==> config.mk <==
export PLATFORM = asap7
export DESIGN_NAME = mem_access
export DESIGN_NICKNAME = d
export VERILOG_FILES = /design/src/rtl/mem_access_pkg.sv /design/src/rtl/mem_load_align.sv /design/src/rtl/mem_access.sv
export SDC_FILE = /design/constraint.sdc
export NUM_CORES = 1
export LEC_CHECK = 0
export ABC_AREA = 1
export ABC_CLOCK_PERIOD_IN_PS = 500
export BUFFER_PORTS_ARGS = -buffer_cell BUFx2_ASAP7_75t_R
export CORE_ASPECT_RATIO = 1.25
export CORE_UTILIZATION = 49
export CORNER = WC
export DETAILED_ROUTE_END_ITERATION = 10
export GPL_TIMING_DRIVEN = 0
export PLACE_DENSITY = 0.76
export SKIP_CTS_REPAIR_TIMING = 1
export SLEW_MARGIN = 40
export SYNTH_ARGS = -nofsm -noshare
export SYNTH_HDL_FRONTEND = slang
export SYNTH_SLANG_ARGS = --single-unit
export TNS_END_PERCENT = 30
==> constraint.sdc <==
# times in ps, capacitances in fF
create_clock -name i_clk -period 500 [get_ports i_clk]
set_input_delay 50 -clock i_clk [delete_from_list [all_inputs] [get_ports i_clk]]
set_output_delay 50 -clock i_clk [all_outputs]
set_load 2 [all_outputs]
==> src/rtl/mem_access_pkg.sv <==
// Shared definitions for the memory-access stage: funct3 encodings,
// FSM state type and the byte-enable width.
package mem_access_pkg;

    // Load encodings
    localparam logic [2:0] LB  = 3'b000;
    localparam logic [2:0] LH  = 3'b001;
    localparam logic [2:0] LW  = 3'b010;
    localparam logic [2:0] LBU = 3'b100;
    localparam logic [2:0] LHU = 3'b101;

    // Store encodings
    localparam logic [2:0] SB  = 3'b000;
    localparam logic [2:0] SH  = 3'b001;
    localparam logic [2:0] SW  = 3'b010;

    localparam int BE_WIDTH = 4;

    typedef enum logic {
        IDLE = 1'b0,
        WAIT = 1'b1
    } state_t;

    // Halfwords need an even address, words need a 4-byte aligned address.
    function automatic logic is_misaligned(input logic [2:0] funct3,
                                           input logic [1:0] addr_lo);
        logic mis;
        case (funct3[1:0])
            2'b01:   mis = addr_lo[0];
            2'b10:   mis = (addr_lo != 2'b00);
            default: mis = 1'b0;
        endcase
        return mis;
    endfunction

endpackage

==> src/rtl/mem_load_align.sv <==
// Selects the addressed byte/halfword lane of a load word and sign- or
// zero-extends it according to funct3. Purely combinational.
module mem_load_align
    import mem_access_pkg::*;
(
    input  logic [31:0] rdata_i,
    input  logic [1:0]  addr_lo_i,
    input  logic [2:0]  funct3_i,
    output logic [31:0] data_o
);

    logic [31:0] lane;

    // Move the addressed byte down to bit 0
    assign lane = rdata_i >> {addr_lo_i, 3'b000};

    // Width selection and extension
    always_comb begin
        data_o = lane;
        case (funct3_i)
            LB:      data_o = {{24{lane[7]}}, lane[7:0]};
            LH:      data_o = {{16{lane[15]}}, lane[15:0]};
            LW:      data_o = lane;
            LBU:     data_o = {24'h0, lane[7:0]};
            LHU:     data_o = {16'h0, lane[15:0]};
            default: data_o = lane;
        endcase
    end

endmodule

==> src/rtl/mem_access.sv <==
// Memory-access stage: issues data-memory requests over a req/ack
// handshake, times out unanswered requests, aligns load data and drives
// write-back. Non-memory instructions pass through with one cycle latency.
module mem_access
    import mem_access_pkg::*;
#(
    parameter int DATA_WIDTH     = 32,
    parameter int REG_NUM        = 32,
    parameter int ADDRESS_WIDTH  = 32,
    parameter int TIMEOUT_CYCLES = 64
) (
    input  logic                       i_clk,
    input  logic                       i_rst,
    input  logic                       i_valid,
    input  logic                       i_mem_rd,
    input  logic                       i_mem_wr,
    input  logic [2:0]                 i_funct3,
    input  logic [DATA_WIDTH-1:0]      i_alu_result,
    input  logic [DATA_WIDTH-1:0]      i_rs2_data,
    input  logic                       i_rf_wr_en,
    input  logic [$clog2(REG_NUM)-1:0] i_rf_wr_addr,
    input  logic [ADDRESS_WIDTH-1:0]   i_pc,
    input  logic                       i_ecall,
    output logic                       o_stall,
    output logic                       o_dmem_req,
    output logic                       o_dmem_we,
    output logic [ADDRESS_WIDTH-1:0]   o_dmem_addr,
    output logic [BE_WIDTH-1:0]        o_dmem_be,
    output logic [DATA_WIDTH-1:0]      o_dmem_wdata,
    input  logic                       i_dmem_ack,
    input  logic [DATA_WIDTH-1:0]      i_dmem_rdata,
    output logic                       o_valid,
    output logic                       o_rf_wr_en,
    output logic [$clog2(REG_NUM)-1:0] o_rf_wr_addr,
    output logic [DATA_WIDTH-1:0]      o_rf_wr_data,
    output logic [ADDRESS_WIDTH-1:0]   o_pc,
    output logic                       o_ecall,
    output logic                       o_misaligned,
    output logic                       o_bus_err
);

    localparam int RA_W  = $clog2(REG_NUM);
    localparam int CNT_W = $clog2(TIMEOUT_CYCLES + 1);

    state_t                 state_q, state_d;
    logic [CNT_W-1:0]       cnt_q, cnt_d, cnt_next;
    logic                   req_q, req_d;
    logic                   we_q, we_d;
    logic [ADDRESS_WIDTH-1:0] addr_q, addr_d;
    logic [BE_WIDTH-1:0]    be_q, be_d;
    logic [DATA_WIDTH-1:0]  wdata_q, wdata_d;
    logic [1:0]             lo_q, lo_d;
    logic [2:0]             f3_q, f3_d;
    logic                   cap_wen_q, cap_wen_d;
    logic                   valid_q, valid_d;
    logic                   rf_wr_en_q, rf_wr_en_d;
    logic [RA_W-1:0]        rf_wr_addr_q, rf_wr_addr_d;
    logic [DATA_WIDTH-1:0]  rf_wr_data_q, rf_wr_data_d;
    logic [ADDRESS_WIDTH-1:0] pc_q, pc_d;
    logic                   ecall_q, ecall_d;
    logic                   mis_q, mis_d;
    logic                   berr_q, berr_d;

    logic                   mem_op;
    logic                   mis_now;
    logic [31:0]            load_data;

    assign mem_op   = i_mem_rd | i_mem_wr;
    assign mis_now  = is_misaligned(i_funct3, i_alu_result[1:0]);
    assign cnt_next = cnt_q + 1'b1;

    mem_load_align u_align (
        .rdata_i   (i_dmem_rdata),
        .addr_lo_i (lo_q),
        .funct3_i  (f3_q),
        .data_o    (load_data)
    );

    // Next-state, request and write-back field computation
    always_comb begin
        state_d      = state_q;
        cnt_d        = cnt_q;
        req_d        = req_q;
        we_d         = we_q;
        addr_d       = addr_q;
        be_d         = be_q;
        wdata_d      = wdata_q;
        lo_d         = lo_q;
        f3_d         = f3_q;
        cap_wen_d    = cap_wen_q;
        valid_d      = 1'b0;
        rf_wr_en_d   = 1'b0;
        rf_wr_addr_d = rf_wr_addr_q;
        rf_wr_data_d = rf_wr_data_q;
        pc_d         = pc_q;
        ecall_d      = ecall_q;
        mis_d        = 1'b0;
        berr_d       = 1'b0;
        o_stall      = 1'b0;

        unique case (state_q)
            IDLE: begin
                if (i_valid) begin
                    // rd/pc/ecall are only consumed alongside o_valid, so
                    // loading them at accept time is safe for all paths.
                    rf_wr_addr_d = i_rf_wr_addr;
                    pc_d         = i_pc;
                    ecall_d      = i_ecall;
                    if (!mem_op) begin
                        valid_d      = 1'b1;
                        rf_wr_en_d   = i_rf_wr_en;
                        rf_wr_data_d = i_alu_result;
                    end else if (mis_now) begin
                        // Faulting address is left on the data bus for the trap handler
                        valid_d      = 1'b1;
                        mis_d        = 1'b1;
                        rf_wr_data_d = i_alu_result;
                    end else begin
                        o_stall   = 1'b1;
                        state_d   = WAIT;
                        cnt_d     = '0;
                        req_d     = 1'b1;
                        we_d      = i_mem_wr;
                        addr_d    = {i_alu_result[ADDRESS_WIDTH-1:2], 2'b00};
                        lo_d      = i_alu_result[1:0];
                        f3_d      = i_funct3;
                        cap_wen_d = i_rf_wr_en & i_mem_rd;
                        be_d      = 4'b1111;
                        wdata_d   = '0;
                        if (i_mem_wr) begin
                            case (i_funct3[1:0])
                                2'b00: begin
                                    be_d    = 4'b0001 << i_alu_result[1:0];
                                    wdata_d = {4{i_rs2_data[7:0]}};
                                end
                                2'b01: begin
                                    be_d    = 4'b0011 << i_alu_result[1:0];
                                    wdata_d = {2{i_rs2_data[15:0]}};
                                end
                                default: begin
                                    be_d    = 4'b1111;
                                    wdata_d = i_rs2_data;
                                end
                            endcase
                        end
                    end
                end
            end
            WAIT: begin
                o_stall = 1'b1;
                if (i_dmem_ack) begin
                    state_d    = IDLE;
                    cnt_d      = '0;
                    req_d      = 1'b0;
                    valid_d    = 1'b1;
                    rf_wr_en_d = cap_wen_q;
                    if (!we_q) begin
                        rf_wr_data_d = load_data;
                    end
                end else if (cnt_next == CNT_W'(TIMEOUT_CYCLES)) begin
                    state_d = IDLE;
                    cnt_d   = '0;
                    req_d   = 1'b0;
                    valid_d = 1'b1;
                    berr_d  = 1'b1;
                end else begin
                    cnt_d = cnt_next;
                end
            end
        endcase
    end

    // State and output registers
    always_ff @(posedge i_clk) begin
        if (i_rst) begin
            state_q      <= IDLE;
            cnt_q        <= '0;
            req_q        <= 1'b0;
            we_q         <= 1'b0;
            addr_q       <= '0;
            be_q         <= '0;
            wdata_q      <= '0;
            lo_q         <= '0;
            f3_q         <= '0;
            cap_wen_q    <= 1'b0;
            valid_q      <= 1'b0;
            rf_wr_en_q   <= 1'b0;
            rf_wr_addr_q <= '0;
            rf_wr_data_q <= '0;
            pc_q         <= '0;
            ecall_q      <= 1'b0;
            mis_q        <= 1'b0;
            berr_q       <= 1'b0;
        end else begin
            state_q      <= state_d;
            cnt_q        <= cnt_d;
            req_q        <= req_d;
            we_q         <= we_d;
            addr_q       <= addr_d;
            be_q         <= be_d;
            wdata_q      <= wdata_d;
            lo_q         <= lo_d;
            f3_q         <= f3_d;
            cap_wen_q    <= cap_wen_d;
            valid_q      <= valid_d;
            rf_wr_en_q   <= rf_wr_en_d;
            rf_wr_addr_q <= rf_wr_addr_d;
            rf_wr_data_q <= rf_wr_data_d;
            pc_q         <= pc_d;
            ecall_q      <= ecall_d;
            mis_q        <= mis_d;
            berr_q       <= berr_d;
        end
    end

    assign o_dmem_req   = req_q;
    assign o_dmem_we    = we_q;
    assign o_dmem_addr  = addr_q;
    assign o_dmem_be    = be_q;
    assign o_dmem_wdata = wdata_q;
    assign o_valid      = valid_q;
    assign o_rf_wr_en   = rf_wr_en_q;
    assign o_rf_wr_addr = rf_wr_addr_q;
    assign o_rf_wr_data = rf_wr_data_q;
    assign o_pc         = pc_q;
    assign o_ecall      = ecall_q;
    assign o_misaligned = mis_q;
    assign o_bus_err    = berr_q;

endmodule
==> asap7_excerpts/config.mk <==
# Excerpt of asap7/config.mk
# A value set with ?= is a default, which the design's own settings replace.
export DONT_USE_CELLS          = *x1p*_ASAP7* *xp*_ASAP7*
export DONT_USE_CELLS          += SDF* ICG*
export PLACE_DENSITY ?= 0.60
export MIN_ROUTING_LAYER       ?= M2
export MIN_CLK_ROUTING_LAYER   ?= M4
export MAX_ROUTING_LAYER       ?= M7
==> asap7_excerpts/tech.lef <==
# Excerpt of asap7/lef/asap7_tech_1x_201209.lef
LAYER M1
  TYPE ROUTING ;
  DIRECTION VERTICAL ;
  PITCH 0.036 ;
  WIDTH 0.018 ;
END M1
LAYER M2
  TYPE ROUTING ;
  DIRECTION HORIZONTAL ;
  WIDTH 0.018 ;
  PITCH 0.045 0.036 ;
END M2
LAYER M3
  TYPE ROUTING ;
  DIRECTION VERTICAL ;
  PITCH 0.036 ;
  WIDTH 0.018 ;
END M3
LAYER M4
  TYPE ROUTING ;
  DIRECTION HORIZONTAL ;
  PITCH 0.048 ;
  WIDTH 0.024 ;
END M4
LAYER M5
  TYPE ROUTING ;
  DIRECTION VERTICAL ;
  PITCH 0.048 ;
  WIDTH 0.024 ;
END M5
LAYER M6
  TYPE ROUTING ;
  DIRECTION HORIZONTAL ;
  PITCH 0.064 ;
  WIDTH 0.032 ;
END M6
LAYER M7
  TYPE ROUTING ;
  DIRECTION VERTICAL ;
  PITCH 0.064 ;
  WIDTH 0.032 ;
  TYPE ROUTING ;
  DIRECTION VERTICAL ;
END M7
# Excerpt of asap7/lef/asap7sc7p5t_28_R_1x_220121a.lef
SITE asap7sc7p5t
  CLASS CORE ;
  SIZE 0.054 BY 0.270 ;
END asap7sc7p5t
==> asap7_excerpts/setRC.tcl <==
# Excerpt of asap7/setRC.tcl
# kohm/um and fF/um, for estimates until the routed wires are extracted.
set_layer_rc -layer M2 -resistance 4.62311E-02 -capacitance 1.84542E-01
set_layer_rc -layer M3 -resistance 3.63251E-02 -capacitance 1.53955E-01
set_layer_rc -layer M4 -resistance 2.03083E-02 -capacitance 1.89434E-01
set_layer_rc -layer M5 -resistance 1.93005E-02 -capacitance 1.71593E-01
set_layer_rc -layer M6 -resistance 1.18619E-02 -capacitance 1.76146E-01
set_layer_rc -layer M7 -resistance 1.25311E-02 -capacitance 1.47030E-01
set_wire_rc -signal -resistance 3.23151E-02 -capacitance 1.73323E-01
set_wire_rc -clock -resistance 5.13971E-02 -capacitance 1.44549E-01
==> asap7_excerpts/cells.lib <==
/* Excerpt of the cell library that the flow read, with its values unchanged. Cells: for some kinds
   of gate, the type with the most instances after synthesis of the first run. Some cells of the
   worst setup path after synthesis of the first run are included. Some of that path's arcs have
   their delay table, with only the index points near the path's slews and loads. All files have the
   units and conditions of the first. Other cells, attributes and tables are omitted. */
/* asap7/lib/NLDM/asap7sc7p5t_AO_RVT_SS_nldm_211120.lib.gz */
library (asap7sc7p5t_AO_RVT_SS_nldm_211120) {
  delay_model : table_lookup;
  capacitive_load_unit (1,ff);
  leakage_power_unit : "1pW";
  time_unit : "1ps";
  voltage_unit : "1V";
  nom_temperature : 100;
  nom_voltage : 0.63;
  operating_conditions (PVT_0P63V_100C) {
    process : 1;
    temperature : 100;
    voltage : 0.63;
  }
  lu_table_template (delay_template_7x7_x1) {
    variable_1 : input_net_transition;
    variable_2 : total_output_net_capacitance;
  }
  cell (AOI21x1_ASAP7_75t_R) {
    area : 0.11664;
    leakage_power () {
      value : 1808.77;
    }
    pin (Y) {
      direction : output;
      function : "(!A1 * !B) + (!A2 * !B)";
      timing () {
        related_pin : "A2";
        timing_sense : negative_unate;
        timing_type : combinational;
        cell_rise (delay_template_7x7_x1) {
          index_1 ("20, 40");
          index_2 ("0.72, 1.44, 2.88");
          values ( \
            "18.8221, 23.4439, 32.6812", \
            "22.8421, 28.1972, 37.7186" \
          );
        }
      }
    }
    pin (A1) {
      direction : input;
      capacitance : 1.02945;
    }
    pin (A2) {
      direction : input;
      capacitance : 0.885352;
    }
    pin (B) {
      direction : input;
      capacitance : 1.06635;
    }
  }
}
/* asap7/lib/NLDM/asap7sc7p5t_INVBUF_RVT_SS_nldm_220122.lib.gz */
library (asap7sc7p5t_INVBUF_RVT_SS_nldm_211120) {
  lu_table_template (delay_template_7x7_x1) {
    variable_1 : input_net_transition;
    variable_2 : total_output_net_capacitance;
  }
  cell (BUFx6f_ASAP7_75t_R) {
    area : 0.1458;
    pin (Y) {
      direction : output;
      function : "A";
      timing () {
        related_pin : "A";
        timing_sense : positive_unate;
        timing_type : combinational;
        cell_fall (delay_template_7x7_x1) {
          index_1 ("10, 20, 40");
          index_2 ("5.76, 11.52");
          values ( \
            "28.6431, 34.2268", \
            "32.1925, 37.8381", \
            "39.0962, 44.7122" \
          );
        }
      }
    }
    pin (A) {
      direction : input;
      capacitance : 1.11924;
    }
  }
  cell (INVx1_ASAP7_75t_R) {
    area : 0.04374;
    leakage_power () {
      value : 707.158;
    }
    pin (Y) {
      direction : output;
      function : "!A";
    }
    pin (A) {
      direction : input;
      capacitance : 0.578766;
    }
  }
  cell (INVx3_ASAP7_75t_R) {
    area : 0.0729;
    pin (Y) {
      direction : output;
      function : "!A";
      timing () {
        related_pin : "A";
        timing_sense : negative_unate;
        timing_type : combinational;
        cell_rise (delay_template_7x7_x1) {
          index_1 ("20, 40");
          index_2 ("5.76, 11.52, 23.04");
          values ( \
            "22.6516, 35.0887, 59.7013", \
            "30.0672, 42.6919, 67.225" \
          );
        }
      }
    }
    pin (A) {
      direction : input;
      capacitance : 1.64217;
    }
  }
}
/* asap7/lib/NLDM/asap7sc7p5t_OA_RVT_SS_nldm_211120.lib.gz */
library (asap7sc7p5t_OA_RVT_SS_nldm_211120) {
  lu_table_template (delay_template_7x7_x1) {
    variable_1 : input_net_transition;
    variable_2 : total_output_net_capacitance;
  }
  cell (OAI21x1_ASAP7_75t_R) {
    area : 0.11664;
    pin (Y) {
      direction : output;
      function : "(!A1 * !A2) + (!B)";
      timing () {
        related_pin : "A2";
        timing_sense : negative_unate;
        timing_type : combinational;
        cell_fall (delay_template_7x7_x1) {
          index_1 ("10, 20, 40, 80");
          index_2 ("0.72, 1.44, 2.88, 5.76, 11.52");
          values ( \
            "12.3579, 15.5577, 21.8697, 34.47, 59.5622", \
            "14.9205, 18.25, 24.5321, 37.1609, 62.2959", \
            "18.8855, 22.7291, 29.7873, 42.5537, 67.5374", \
            "24.6344, 29.6402, 38.1555, 52.697, 78.3975" \
          );
        }
      }
    }
    pin (A1) {
      direction : input;
      capacitance : 1.02824;
    }
    pin (A2) {
      direction : input;
      capacitance : 0.874367;
    }
    pin (B) {
      direction : input;
      capacitance : 1.16756;
    }
  }
}
/* asap7/lib/NLDM/asap7sc7p5t_SEQ_RVT_SS_nldm_220123.lib */
library (asap7sc7p5t_SEQ_RVT_SS_nldm_220123) {
  lu_table_template (delay_template_7x7) {
    variable_1 : input_net_transition;
    variable_2 : total_output_net_capacitance;
  }
  cell (DFFHQNx1_ASAP7_75t_R) {
    area : 0.2916;
    leakage_power () {
      value : 3148.24;
    }
    pin (QN) {
      direction : output;
      function : "IQN";
      timing () {
        related_pin : "CLK";
        timing_sense : non_unate;
        timing_type : rising_edge;
        cell_fall (delay_template_7x7) {
          index_1 ("5, 10");
          index_2 ("0.72, 1.44");
          values ( \
            "68.9433, 77.2515", \
            "70.7562, 79.0601" \
          );
        }
      }
    }
    pin (CLK) {
      direction : input;
      capacitance : 0.446638;
    }
    pin (D) {
      direction : input;
      capacitance : 0.524726;
    }
    ff (IQN,IQNN) {
      clocked_on : "CLK";
      next_state : "!D";
    }
  }
}
/* asap7/lib/NLDM/asap7sc7p5t_SIMPLE_RVT_SS_nldm_211120.lib.gz */
library (asap7sc7p5t_SIMPLE_RVT_SS_nldm_211120) {
  lu_table_template (delay_template_7x7_x1) {
    variable_1 : input_net_transition;
    variable_2 : total_output_net_capacitance;
  }
  cell (NAND2x1_ASAP7_75t_R) {
    area : 0.08748;
    pin (Y) {
      direction : output;
      function : "(!A) + (!B)";
      timing () {
        related_pin : "B";
        timing_sense : negative_unate;
        timing_type : combinational;
        cell_fall (delay_template_7x7_x1) {
          index_1 ("10, 20, 40");
          index_2 ("0.72, 1.44, 2.88");
          values ( \
            "10.6959, 13.9157, 20.2713", \
            "13.6523, 17.3212, 23.6727", \
            "17.6222, 22.6604, 30.5918" \
          );
        }
      }
    }
    pin (A) {
      direction : input;
      capacitance : 0.924899;
    }
    pin (B) {
      direction : input;
      capacitance : 0.924444;
    }
  }
  cell (NAND2x2_ASAP7_75t_R) {
    area : 0.1458;
    pin (Y) {
      direction : output;
      function : "(!A) + (!B)";
      timing () {
        related_pin : "B";
        timing_sense : negative_unate;
        timing_type : combinational;
        cell_rise (delay_template_7x7_x1) {
          index_1 ("40, 80, 160");
          index_2 ("2.88, 5.76, 11.52");
          values ( \
            "29.5775, 39.4848, 58.0699", \
            "39.5017, 52.8463, 73.075", \
            "53.3511, 71.7059, 99.4374" \
          );
        }
      }
    }
    pin (A) {
      direction : input;
      capacitance : 1.79122;
    }
    pin (B) {
      direction : input;
      capacitance : 1.91095;
    }
  }
}
### The excerpt's cells in the synthesized netlist of the first run

Instances and area:

| cell | number | area of all instances (µm²) |
|---|---|---|
| INVx1 | 188 | 8.223 |
| DFFHQNx1 | 156 | 45.490 |
| AOI21x1 | 136 | 15.863 |
| NAND2x1 | 130 | 11.372 |
| OAI21x1 | 83 | 9.681 |
| BUFx6f | 6 | 0.875 |
| NAND2x2 | 2 | 0.292 |
| INVx3 | 2 | 0.146 |
| types not in the excerpt (18) | 463 | 42.807 |
| total | 1166 | 134.748 |

### Slew, load and delay along the worst setup path after synthesis of the first run

OpenSTA, ideal clock, no wires.

| launch | value |
|---|---|
| kind | reg2reg |
| launch clock arrival | 0.0 ps |

Arc by arc:

| cell | timing arc | edges | slew at the input (ps) | output load (fF) | cell delay (ps) | output arrival (ps) |
|---|---|---|---|---|---|---|
| DFFHQNx1 | CLK->QN | rise->fall | 0.0 | 1.12 | 71.7 | 71.7 |
| BUFx6f | A->Y | fall->fall | 35.8 | 8.25 | 40.1 | 111.8 |
| INVx3 | A->Y | fall->rise | 21.5 | 7.13 | 26.2 | 138.0 |
| NAND2x1 | B->Y | rise->fall | 38.2 | 1.77 | 23.9 | 161.9 |
| AOI21x1 | A2->Y | fall->rise | 27.2 | 1.75 | 27.2 | 189.1 |
| OAI21x1 | A2->Y | rise->fall | 40.7 | 9.30 | 58.1 | 247.2 |
| NAND2x2 | B->Y | fall->rise | 93.5 | 6.37 | 58.3 | 305.5 |
| BUFx6f | A->Y | rise->rise | 69.4 | 8.74 | 46.9 | 352.4 |
| OAI21x1 | A2->Y | rise->fall | 28.4 | 1.03 | 18.1 | 370.5 |
| AOI21x1 | A1->Y | fall->rise | 34.2 | 0.52 | 18.9 | 389.4 |

| at the end point | value |
|---|---|
| arrival time | 389.4 ps |
| data required time | 470.0 ps |
| slack | 80.6 ps |

==> metrics.md, run 1 <==
| Metric | Value |
|---|---|
| Finished Cell Area | `177 um2` |
| Post-route ant nets | `0` |
| Worst rel slew slack | `0.490` |
| CTS H-tree depth | `4` |
| Post-Syn Area per Cell | `0.116 um2` |
| Final Hold Fails | `0` |
| Worst EP required | `605 ps` |
| Hold WS | `4.25 ps` |
| Total congestion overflow | `0` |
| Worst clock skew | `8.32 ps` |
| First-pass GRT wire length | `5400 um` |
| Port bufs | `284` |
| CP Launch Point | `state_q` |
| Mean routed wirelength per cell | `2.07 um` |
| Largest cells by area after synthesis | `DFFHQNx1 (34%), AOI21x1 (12%), NAND2x1 (8.4%)` |
| Multi-input logic area | `73.6 um2` |
| LEAKAGE | `2190 nW` |
| Status | `finished clean` |
| Yosys cell types | `26` |
| Worst flop-to-flop path startpoint | `state_q` |
| Drt drc | `0` |
| Chip height | `20.5 um` |
| Placed inst area | `159 um2` |
| HPWL Detailed | `2900 um` |
| Ys Warns | `1` |
| Most frequent cells in the layout | `BUFx2 (513), INVx1 (188), DFFHQNx1 (156), AOI21x1 (136), NAND2x1 (130)` |
| Min Tclk post-route | `472 ps` |
| CTS buffer count | `17` |
| Row cnt | `68` |
| CTS Sinks | `156` |
| Max-slew violations | `0` |
| Sequential share of the synthesized area | `0.338` |
| Total track usage | `0.123` |
| Launching element type of the critical path | `flip-flop` |
| Number of max-cap violations | `0` |
| Vias post-DR | `11700` |
| Worst Setup Path Type | `flip-flop to flip-flop` |
| Post-Layout Cell Count | `1775` |
| Clk slew on worst S/H paths | `27 ps` |
| Min-delay src | `i_dmem_rdata[29]` |
| Inserted Diodes | `0` |
| Area Overhead vs Synth | `31.0%` |
| Total routed wirelength | `3680 um` |
| Syn Inst Count | `1166` |
| Final setup fails | `0` |
| TritonCTS clock tree | `done` |
| Most common cell after layout, fill and taps aside | `BUFx2` |
| Power per cell area | `4770 nW/um2` |
| Top-area cell type share of the netlist area | `0.338` |
| Placed Cells | `1587` |
| Nets | `1770` |
| Initial Utilization | `0.496` |
| Ports | `289` |
| Filler cells | `1482` |
| Via density per instance | `6.57` |
| DIE WIDTH | `16.8 um` |
| Worst-skew pair later-pin latency | `129 ps` |
| Netlist Area Pre-Place | `135 um2` |
| Core area | `272 um2` |
| Class of the worst hold path | `input port to flip-flop` |
| Vias in the first global route | `10500` |
| Root Buffer | `BUFx4` |
| Synthesis-stage register bit count | `156` |
| VDD IR max | `2.10 mV` |
| Unrepaired setup endpoints after global routing | `false` |
| Critical path capture point type | `flip-flop` |
| Leading area contributor after synthesis | `DFFHQNx1` |
| Drt first pass iters | `4` |
| WP data arrival | `577 ps` |
| CTS Buffer Depth | `2` |
| Critical Path Fanout Max | `10` |
| Drt first-iter violations | `159` |
| Max Freq | `2.12 GHz` |
| GP Congestion | `0.581` |
| Register Area | `45.5 um2` |
| Largest net degree at the start of global routing | `17` |
| Die area | `346 um2` |
| Worst Tran Pin Value | `163 ps` |
| Final Cycle Share | `0.944` |
| Layout cell share with drive strength beyond 1 | `0.450` |
-- per-layer routing --
| layer | wire [um] | global-route usage | vias up |
|---|---|---|---|
| M1 | - | - | 4641 |
| M2 | 1220 | 0.257 | 6082 |
| M3 | 1900 | 0.252 | 735 |
| M4 | 366 | 0.0398 | 204 |
| M5 | 195 | 0.0500 | 0 |
| M6 | 0 | 0 | 0 |
| M7 | 0 | 0 | - |
-- report_power, final --
group | total, mW | switching [mW] | internal [mW]
Sequential | 0.331 | 0.00964 | 0.321
Clock | 0.259 | 0.132 | 0.127
Combinational | 0.253 | 0.141 | 0.111
-- synthesized netlist by cell type (all sizes together) --
cell and count:
AND4 1, OA21 102, NOR2 52, INV 194, AND2 50, BUF 87
AND3 17, OR2 10, OR3 31, DFFHQN 156, AOI22 3, OAI21 83
TIELO 1, AO21 85, NAND3 18, AOI21 136, OA211 8, NAND2 132
-- state kept, by name, indices dropped and copies added, names as in the netlist --
register	cells
state_q	1
o_dmem_wdata	32
cnt_q	7
o_valid	1
cap_wen_q	1
o_misaligned	1
o_dmem_we	1
lo_q	2
o_dmem_be	4
o_rf_wr_data	32
o_ecall	1
o_dmem_req	1
o_bus_err	1
f3_q	3
o_dmem_addr	30
o_pc	32
o_rf_wr_addr	5
o_rf_wr_en	1
-- cell type report --
cell class	instances	share of cell area
tie cells	2	0.000496
repair buffers	440	0.182
multi-input cells	728	0.417
clock inverters	15	0.0126
inverters	194	0.0487
flip-flops and latches	156	0.258
clock buffers	17	0.0191
well taps	136	0.0225
plain buffers	87	0.0400
-- final timing paths --
check,to,slack (ps),depth (start not counted)
worst max-delay path,o_rf_wr_data[16],28,10
worst min-delay path,o_rf_wr_data[29],4,5
worst max register to register,o_rf_wr_data[16],28,10
worst min register to register,o_rf_wr_en,94,2
-- per-stage QoR --
step	power [mW]	TNS [ps]	utilization	worst slack, ps
after detailed placement	0.575	0	0.587	18.6
final	0.843	0	0.650	28.0
after global placement	0.573	0	0.587	20.9
after floorplan	0.511	0	-	80.6
after CTS	0.826	-8.29	0.608	-8.29
after global routing	0.866	0	0.650	9.34
-- kinds of logic (layout without fill, tap and decap cells) --
logic type	Yosys count	after routing	synth area share
flip-flops	156	156	0.338
buffers and inverters	281	753	0.116
other	1	2	0.000325
AO/OA/AOI/OAI	417	417	0.332
AND/OR/NAND/NOR	311	311	0.214
-- worst max-delay path, stage by stage, from the launching register on --
cell and delay [ps]:
DFFHQNx1 76, BUFx3 48, AND2x2 48, INVx2 24, OA21x2 35, BUFx3 48
INVx1 32, NAND2x2 37, BUFx6f 46, NOR2x1 28, AOI21x1 20
(Power assumes the default switching activity.)
==> run 2, diff against run 1 <==
--- a/config.mk
+++ b/config.mk
@@ -6,14 +6,15 @@
 export NUM_CORES = 1
 export LEC_CHECK = 0
 export ABC_AREA = 1
-export ABC_CLOCK_PERIOD_IN_PS = 500
+export ABC_CLOCK_PERIOD_IN_PS = 580
 export BUFFER_PORTS_ARGS = -buffer_cell BUFx2_ASAP7_75t_R
-export CORE_ASPECT_RATIO = 1.25
+export CORE_ASPECT_RATIO = 0.75
 export CORE_UTILIZATION = 49
 export CORNER = WC
 export DETAILED_ROUTE_END_ITERATION = 10
 export GPL_TIMING_DRIVEN = 0
 export PLACE_DENSITY = 0.76
+export RECOVER_POWER = 100
 export SKIP_CTS_REPAIR_TIMING = 1
 export SLEW_MARGIN = 40
 export SYNTH_ARGS = -nofsm -noshare
==> constraint.sdc (replaced) <==
# times in ps, capacitances in fF
create_clock -name i_clk -period 580 [get_ports i_clk]
set_input_delay 58 -clock i_clk [delete_from_list [all_inputs] [get_ports i_clk]]
set_output_delay 58 -clock i_clk [all_outputs]
set_load 2 [all_outputs]
==> metrics.md, run 2 (same netlist as run 1, synthesis figures left out) <==
| Metric | Value |
|---|---|
| CTS Buffer Depth | `2 (unchanged)` |
| Worst EP required | `684 ps (+80 ps)` |
| Vias in the first global route | `10400 (-1.7%)` |
| Worst-skew pair later-pin latency | `125 ps (-4 ps)` |
| Placed inst area | `159 um2 (-0.59%)` |
| Critical Path Fanout Max | `10 (unchanged)` |
| Row cnt | `52 (-24%)` |
| Clk slew on worst S/H paths | `25 ps (-2 ps)` |
| Drt drc | `0 (unchanged)` |
| Root Buffer | `BUFx4` |
| Worst flop-to-flop path startpoint | `state_q` |
| Nets | `1738 (-1.8%)` |
| Status | `finished clean` |
| M2 WL | `1510 um (+24%)` |
| Inserted Diodes | `0 (unchanged)` |
| Class of the worst hold path | `input port to flip-flop` |
| Setup Total Neg Slack | `0 ps (unchanged)` |
| CP delay by family, top | `buffers and inverters` |
| TritonCTS clock tree | `done` |
| Largest net degree at the start of global routing | `17 (unchanged)` |
| CTS Sinks | `156 (unchanged)` |
| Last element of the critical path | `o_rf_wr_data[30]` |
| Vias post-DR | `11600 (-0.39%)` |
| Critical path's largest stage delay | `74 ps (-2 ps)` |
| Number of max-cap violations | `0 (unchanged)` |
| Worst path slowest cell | `DFFHQNx1` |
| Multi-input logic area | `73.6 um2 (unchanged)` |
| DIE WIDTH | `21.1 um (+26%)` |
| Worst reg-to-reg path cell count | `11 (+1)` |
| Finished Cell Area | `174 um2 (-1.2%)` |
| Wire length on M4 | `442 um (+21%)` |
| Ports | `289 (unchanged)` |
| Critical path depth | `11 (+1)` |
| Final setup fails | `0 (unchanged)` |
| Area Overhead vs Synth | `29.4%` |
| Total routed wirelength | `3770 um (+2.4%)` |
| Min Tclk post-route | `534 ps (+62.4 ps)` |
| Core Util, Final | `0.650 (about the same)` |
| Worst R2R Setup Slack | `46 ps (+18 ps)` |
| First-pass GRT wire length | `5470 um (+1.3%)` |
| Launching element type of the critical path | `flip-flop` |
| Chip height | `16.4 um (-20%)` |
| Most common cell after layout, fill and taps aside | `BUFx2` |
| HPWL Detailed | `2920 um (+0.99%)` |
| Worst Tran Pin Value | `183 ps (+19.8 ps)` |
| Via density per instance | `6.79 (+3.3%)` |
| Layout cell share with drive strength beyond 1 | `0.439 (-0.0116)` |
| Unrepaired setup endpoints after global routing | `false` |
| CP Launch Point | `state_q` |
| Mean routed wirelength per cell | `2.21 um (+6.3%)` |
| Final Cycle Share | `0.921 (-0.0227)` |
| Core area | `268 um2 (-1.2%)` |
| Port bufs | `284 (unchanged)` |
| Register Area | `45.5 um2 (unchanged)` |
| Drt first-iter violations | `193 (+21%)` |
| Max Freq | `1.87 GHz (-12%)` |
| CTS H-tree depth | `4 (unchanged)` |
| Drt first pass iters | `4 (unchanged)` |
| Worst hold path depth | `4 (-1)` |
| Critical path capture point type | `flip-flop` |
| Worst path cell trace | `BUFx2 > AND2x2 > INVx1 > OA21x2 > BUFx2 > INVx1 > NAND2x2 > BUFx6f > NOR2x1 > AOI21x1 > BUFx2` |
| RR Endpoint | `o_rf_wr_data[30]` |
| Worst rel slew slack | `0.428 (-0.0618)` |
| Final Hold Fails | `0 (unchanged)` |
| Filler cells | `1431 (-3.4%)` |
| Crit path top cell by count | `BUFx2` |
| Total congestion overflow | `0 (unchanged)` |
| CTS buffer count | `17 (unchanged)` |
| Most frequent cells in the layout | `BUFx2 (484), INVx1 (189), DFFHQNx1 (156), AOI21x1 (136), NAND2x1 (130)` |
| VDD IR max | `2.43 mV (+15%)` |
| Power per cell area | `4360 nW/um2 (-8.6%)` |
| Worst Setup Path Type | `flip-flop to flip-flop` |
| Die area | `346 um2 (about the same)` |
| Post-route ant nets | `0 (unchanged)` |
| LEAKAGE | `2180 nW (-0.36%)` |
| Initial Utilization | `0.502 (+0.00604)` |
| Worst clock skew | `7.59 ps (-0.729 ps)` |
| Total track usage | `0.126 (+0.00284)` |
| WP data arrival | `639 ps (+62 ps)` |
| Bufs and invs on worst path | `6 (+1)` |
| Max-slew violations | `0 (unchanged)` |
| GP Congestion | `0.618 (+6.4%)` |
| M3 WL | `1640 um (-14%)` |
[run 2: stage by stage]
step                worst slack (ps)  hold WS, ps  total power, mW  std cells
floorplan                        161         75.1            0.440       1167
global placement                98.5         96.7            0.494       1555
detailed placement              96.0         97.0            0.496       1555
CTS                             68.9        -37.0            0.750       1587
global route                    28.7        0.247            0.781       1711
finish                          45.6         4.55            0.761       1711
[run 2: worst min path at each step]
stage / start / endpoint
CTS: i_pc[12] / o_pc[12]
detailed placement: o_dmem_addr[19] / o_dmem_addr[19]
finish: i_dmem_rdata[25] / o_rf_wr_data[25]
global placement: o_dmem_wdata[16] / o_dmem_wdata[16]
global route: i_alu_result[17] / o_dmem_addr[17]
floorplan: i_ecall / o_ecall
[run 2: final cells by class]
class,count,share of cell area
well taps,104,0.0174
repair buffers,408,0.171
clock buffers,22,0.0287
flip-flops and latches,156,0.261
multi-input cells,728,0.422
plain buffers,87,0.0403
inverters,194,0.0493
tie cells,2,0.000502
clock inverters,10,0.0105
[run 2: worst min-delay path, stage by stage]
cell,delay (ps)
BUFx2,29
AND3x1,28
OAI21x1,20
AOI21x1,16
[run 2: where the power goes]
group | internal, mW | switching (mW) | total [mW]
logic | 0.0922 | 0.121 | 0.215
clock network | 0.152 | 0.109 | 0.261
registers | 0.276 | 0.00839 | 0.285
total | 0.521 | 0.238 | 0.761
[run 2: layer usage]
metal,share of wire,track usage,vias up
M3,0.43,0.218,804
M6,0,0,0
M4,0.12,0.0438,186
M7,0,0,-
M5,0.049,0.0448,0
M2,0.40,0.313,6050
M1,-,-,4577
==> run 3, diff against run 2 <==
--- a/config.mk
+++ b/config.mk
@@ -8,12 +8,14 @@
 export ABC_AREA = 1
 export ABC_CLOCK_PERIOD_IN_PS = 580
 export BUFFER_PORTS_ARGS = -buffer_cell BUFx2_ASAP7_75t_R
+export CELL_PAD_IN_SITES_DETAIL_PLACEMENT = 1
+export CELL_PAD_IN_SITES_GLOBAL_PLACEMENT = 1
 export CORE_ASPECT_RATIO = 0.75
-export CORE_UTILIZATION = 49
+export CORE_UTILIZATION = 44
 export CORNER = WC
 export DETAILED_ROUTE_END_ITERATION = 10
 export GPL_TIMING_DRIVEN = 0
-export PLACE_DENSITY = 0.76
+export PLACE_DENSITY_LB_ADDON = 0.1
 export RECOVER_POWER = 100
 export SKIP_CTS_REPAIR_TIMING = 1
 export SLEW_MARGIN = 40
==> metrics.md, run 3 (same netlist as run 1, synthesis figures left out) <==
| Metric | Value |
|---|---|
| Status | `finished clean` |
| Final setup fails | `0 (unchanged)` |
| Chip height | `17.2 um (+4.9%)` |
| Drt drc | `0 (unchanged)` |
| Worst-skew pair later-pin latency | `126 ps (about the same)` |
| Multi-input logic area | `73.5 um2 (about the same)` |
| Die area | `381 um2 (+10%)` |
| GP Congestion | `0.582 (-5.8%)` |
| Mean routed wirelength per cell | `2.43 um (+10%)` |
| Hold WS | `6.00 ps (+1.46 ps)` |
| Worst Setup Path Type | `flip-flop to flip-flop` |
| Clk slew on worst S/H paths | `25 ps (about the same)` |
| Post-route ant nets | `0 (unchanged)` |
| Critical path's largest stage delay | `74 ps (about the same)` |
| Total track usage | `0.124 (-0.00182)` |
| TritonCTS clock tree | `done` |
| Worst path cell trace | `BUFx2 > AND2x2 > INVx1 > OA21x2 > BUFx2 > INVx1 > NAND2x2 > BUFx6f > NOR2x1 > AOI21x1 > BUFx2` |
| CTS Sinks | `156 (unchanged)` |
| Row cnt | `55 (+5.8%)` |
| Placed Cells | `1561 (+0.39%)` |
| CTS Buffer Depth | `2 (unchanged)` |
| Drt first-iter violations | `174 (-9.8%)` |
| DIE WIDTH | `22.2 um (+5.0%)` |
| Root Buffer | `BUFx4` |
| Register Area | `45.5 um2 (unchanged)` |
| Most frequent cells in the layout | `BUFx2 (487), INVx1 (189), DFFHQNx1 (156), AOI21x1 (136), NAND2x1 (130)` |
| M2 WL | `1770 um (+17%)` |
| Total congestion overflow | `0 (unchanged)` |
| Port bufs | `284 (unchanged)` |
| Initial Utilization | `0.450 (-0.0516)` |
| Max Freq | `1.88 GHz (+0.48%)` |
| Power per cell area | `4330 nW/um2 (-0.88%)` |
| Area Overhead vs Synth | `29.2%` |
| Worst clock skew | `8.25 ps (+0.655 ps)` |
| Vias in the first global route | `10700 (+3.0%)` |
| Min Tclk post-route | `532 ps (-2.53 ps)` |
| First-pass GRT wire length | `5900 um (+7.7%)` |
| Worst rel slew slack | `0.491 (+0.0629)` |
| Post-Layout Cell Count | `1722 (+0.64%)` |
| Unrepaired setup endpoints after global routing | `false` |
| Critical Path Fanout Max | `10 (unchanged)` |
| Nets | `1743 (+0.29%)` |
| HPWL Detailed | `3180 um (+8.9%)` |
| LEAKAGE | `2180 nW (-0.14%)` |
| Largest net degree at the start of global routing | `17 (unchanged)` |
| Most common cell after layout, fill and taps aside | `BUFx2` |
| Worst path slowest cell | `DFFHQNx1` |
| Vias post-DR | `11900 (+2.5%)` |
| Launching element type of the critical path | `flip-flop` |
| Number of max-cap violations | `0 (unchanged)` |
| Inserted Diodes | `0 (unchanged)` |
| Worst EP required | `685 ps (about the same)` |
| Pwr Total | `0.753 mW (-1.0%)` |
| Crit path top cell by count | `BUFx2` |
| Ports | `289 (unchanged)` |
| Core area | `299 um2 (+11%)` |
| Critical path capture point type | `flip-flop` |
| Wire length on M4 | `418 um (-5.4%)` |
| Worst Tran Pin Value | `163 ps (-20.1 ps)` |
| Total routed wirelength | `4190 um (+11%)` |
| Max-slew violations | `0 (unchanged)` |
| CTS buffer count | `17 (unchanged)` |
| Layout cell share with drive strength beyond 1 | `0.440 (+0.00112)` |
| CTS H-tree depth | `4 (unchanged)` |
| VDD IR max | `1.75 mV (-28%)` |
| Drt first pass iters | `4 (unchanged)` |
| Class of the worst hold path | `input port to flip-flop` |
| Via density per instance | `6.92 (+1.9%)` |
| Final Hold Fails | `0 (unchanged)` |
| WP data arrival | `637 ps (-2 ps)` |
| Final Cycle Share | `0.917 (-0.00436)` |
| Setup Total Neg Slack | `0 ps (unchanged)` |
| M3 WL | `1810 um (+11%)` |
| Filler cells | `2429 (+70%)` |
run 3: cell count changes in the layout (fill, tap and decap cells not counted):
cell / previous run / this run
INVx6: 2 / 4
CKINVDCx5p33: 4 / 1
BUFx2: 484 / 487
BUFx24: 3 / 2
NOR2x2: 1 / 0
INVx5: 1 / 2
CKINVDCx6p67: 0 / 1
BUFx3: 4 / 6
NOR2x1: 51 / 52
run 3: power breakdown:
part	leakage, nW	internal [mW]	switching (mW)	total [mW]
registers	419	0.276	0.00868	0.285
clock network	115	0.140	0.110	0.250
logic	1650	0.0928	0.123	0.218
run 3: final timing paths:
path                    from          endpoint  slack, ps  cells after the start
max                  state_q  o_rf_wr_data[26]         48                     11
min          i_alu_result[2]    o_dmem_addr[2]          6                      4
max reg2reg          state_q  o_rf_wr_data[26]         48                     11
min reg2reg  o_dmem_addr[20]   o_dmem_addr[20]         98                      2
run 3: layout make-up:
class	count	share of cell area
Clock buffer	21	0.0262
Multi-Input combinational cell	728	0.422
Clock inverter	11	0.00896
Tap cell	110	0.0184
Inverter	194	0.0493
Timing Repair Buffer	413	0.173
Buffer	87	0.0404
Tie cell	2	0.000502
Sequential cell	156	0.261
run 3: critical path: cells and delay by family, from the launching register on:
family | cells | cell delay, ps
AOI/OAI and AO/OA | 2 | 61
and+or+nand+nor | 3 | 111
buffers and inverters | 6 | 261
DFF | 1 | 74
run 3: layer usage:
| metal | up-vias | share of wire | global-route usage |
|---|---|---|---|
| M1 | 4587 | - | - |
| M7 | - | 0 | 0 |
| M2 | 6421 | 0.42 | 0.318 |
| M3 | 710 | 0.43 | 0.210 |
| M4 | 192 | 0.10 | 0.0434 |
| M6 | 0 | 0 | 0 |
| M5 | 0 | 0.045 | 0.0421 |
run 3: per-stage QoR:
stage | util | setup slack, ps | area (um2)
2_1_floorplan | - | 161 | 135
3_3_place_gp | 0.531 | 99.2 | 159
3_5_place_dp | 0.531 | 94.0 | 159
4_1_cts | 0.551 | 67.9 | 165
5_1_grt | 0.582 | 29.8 | 174
6_report | 0.582 | 48.1 | 174
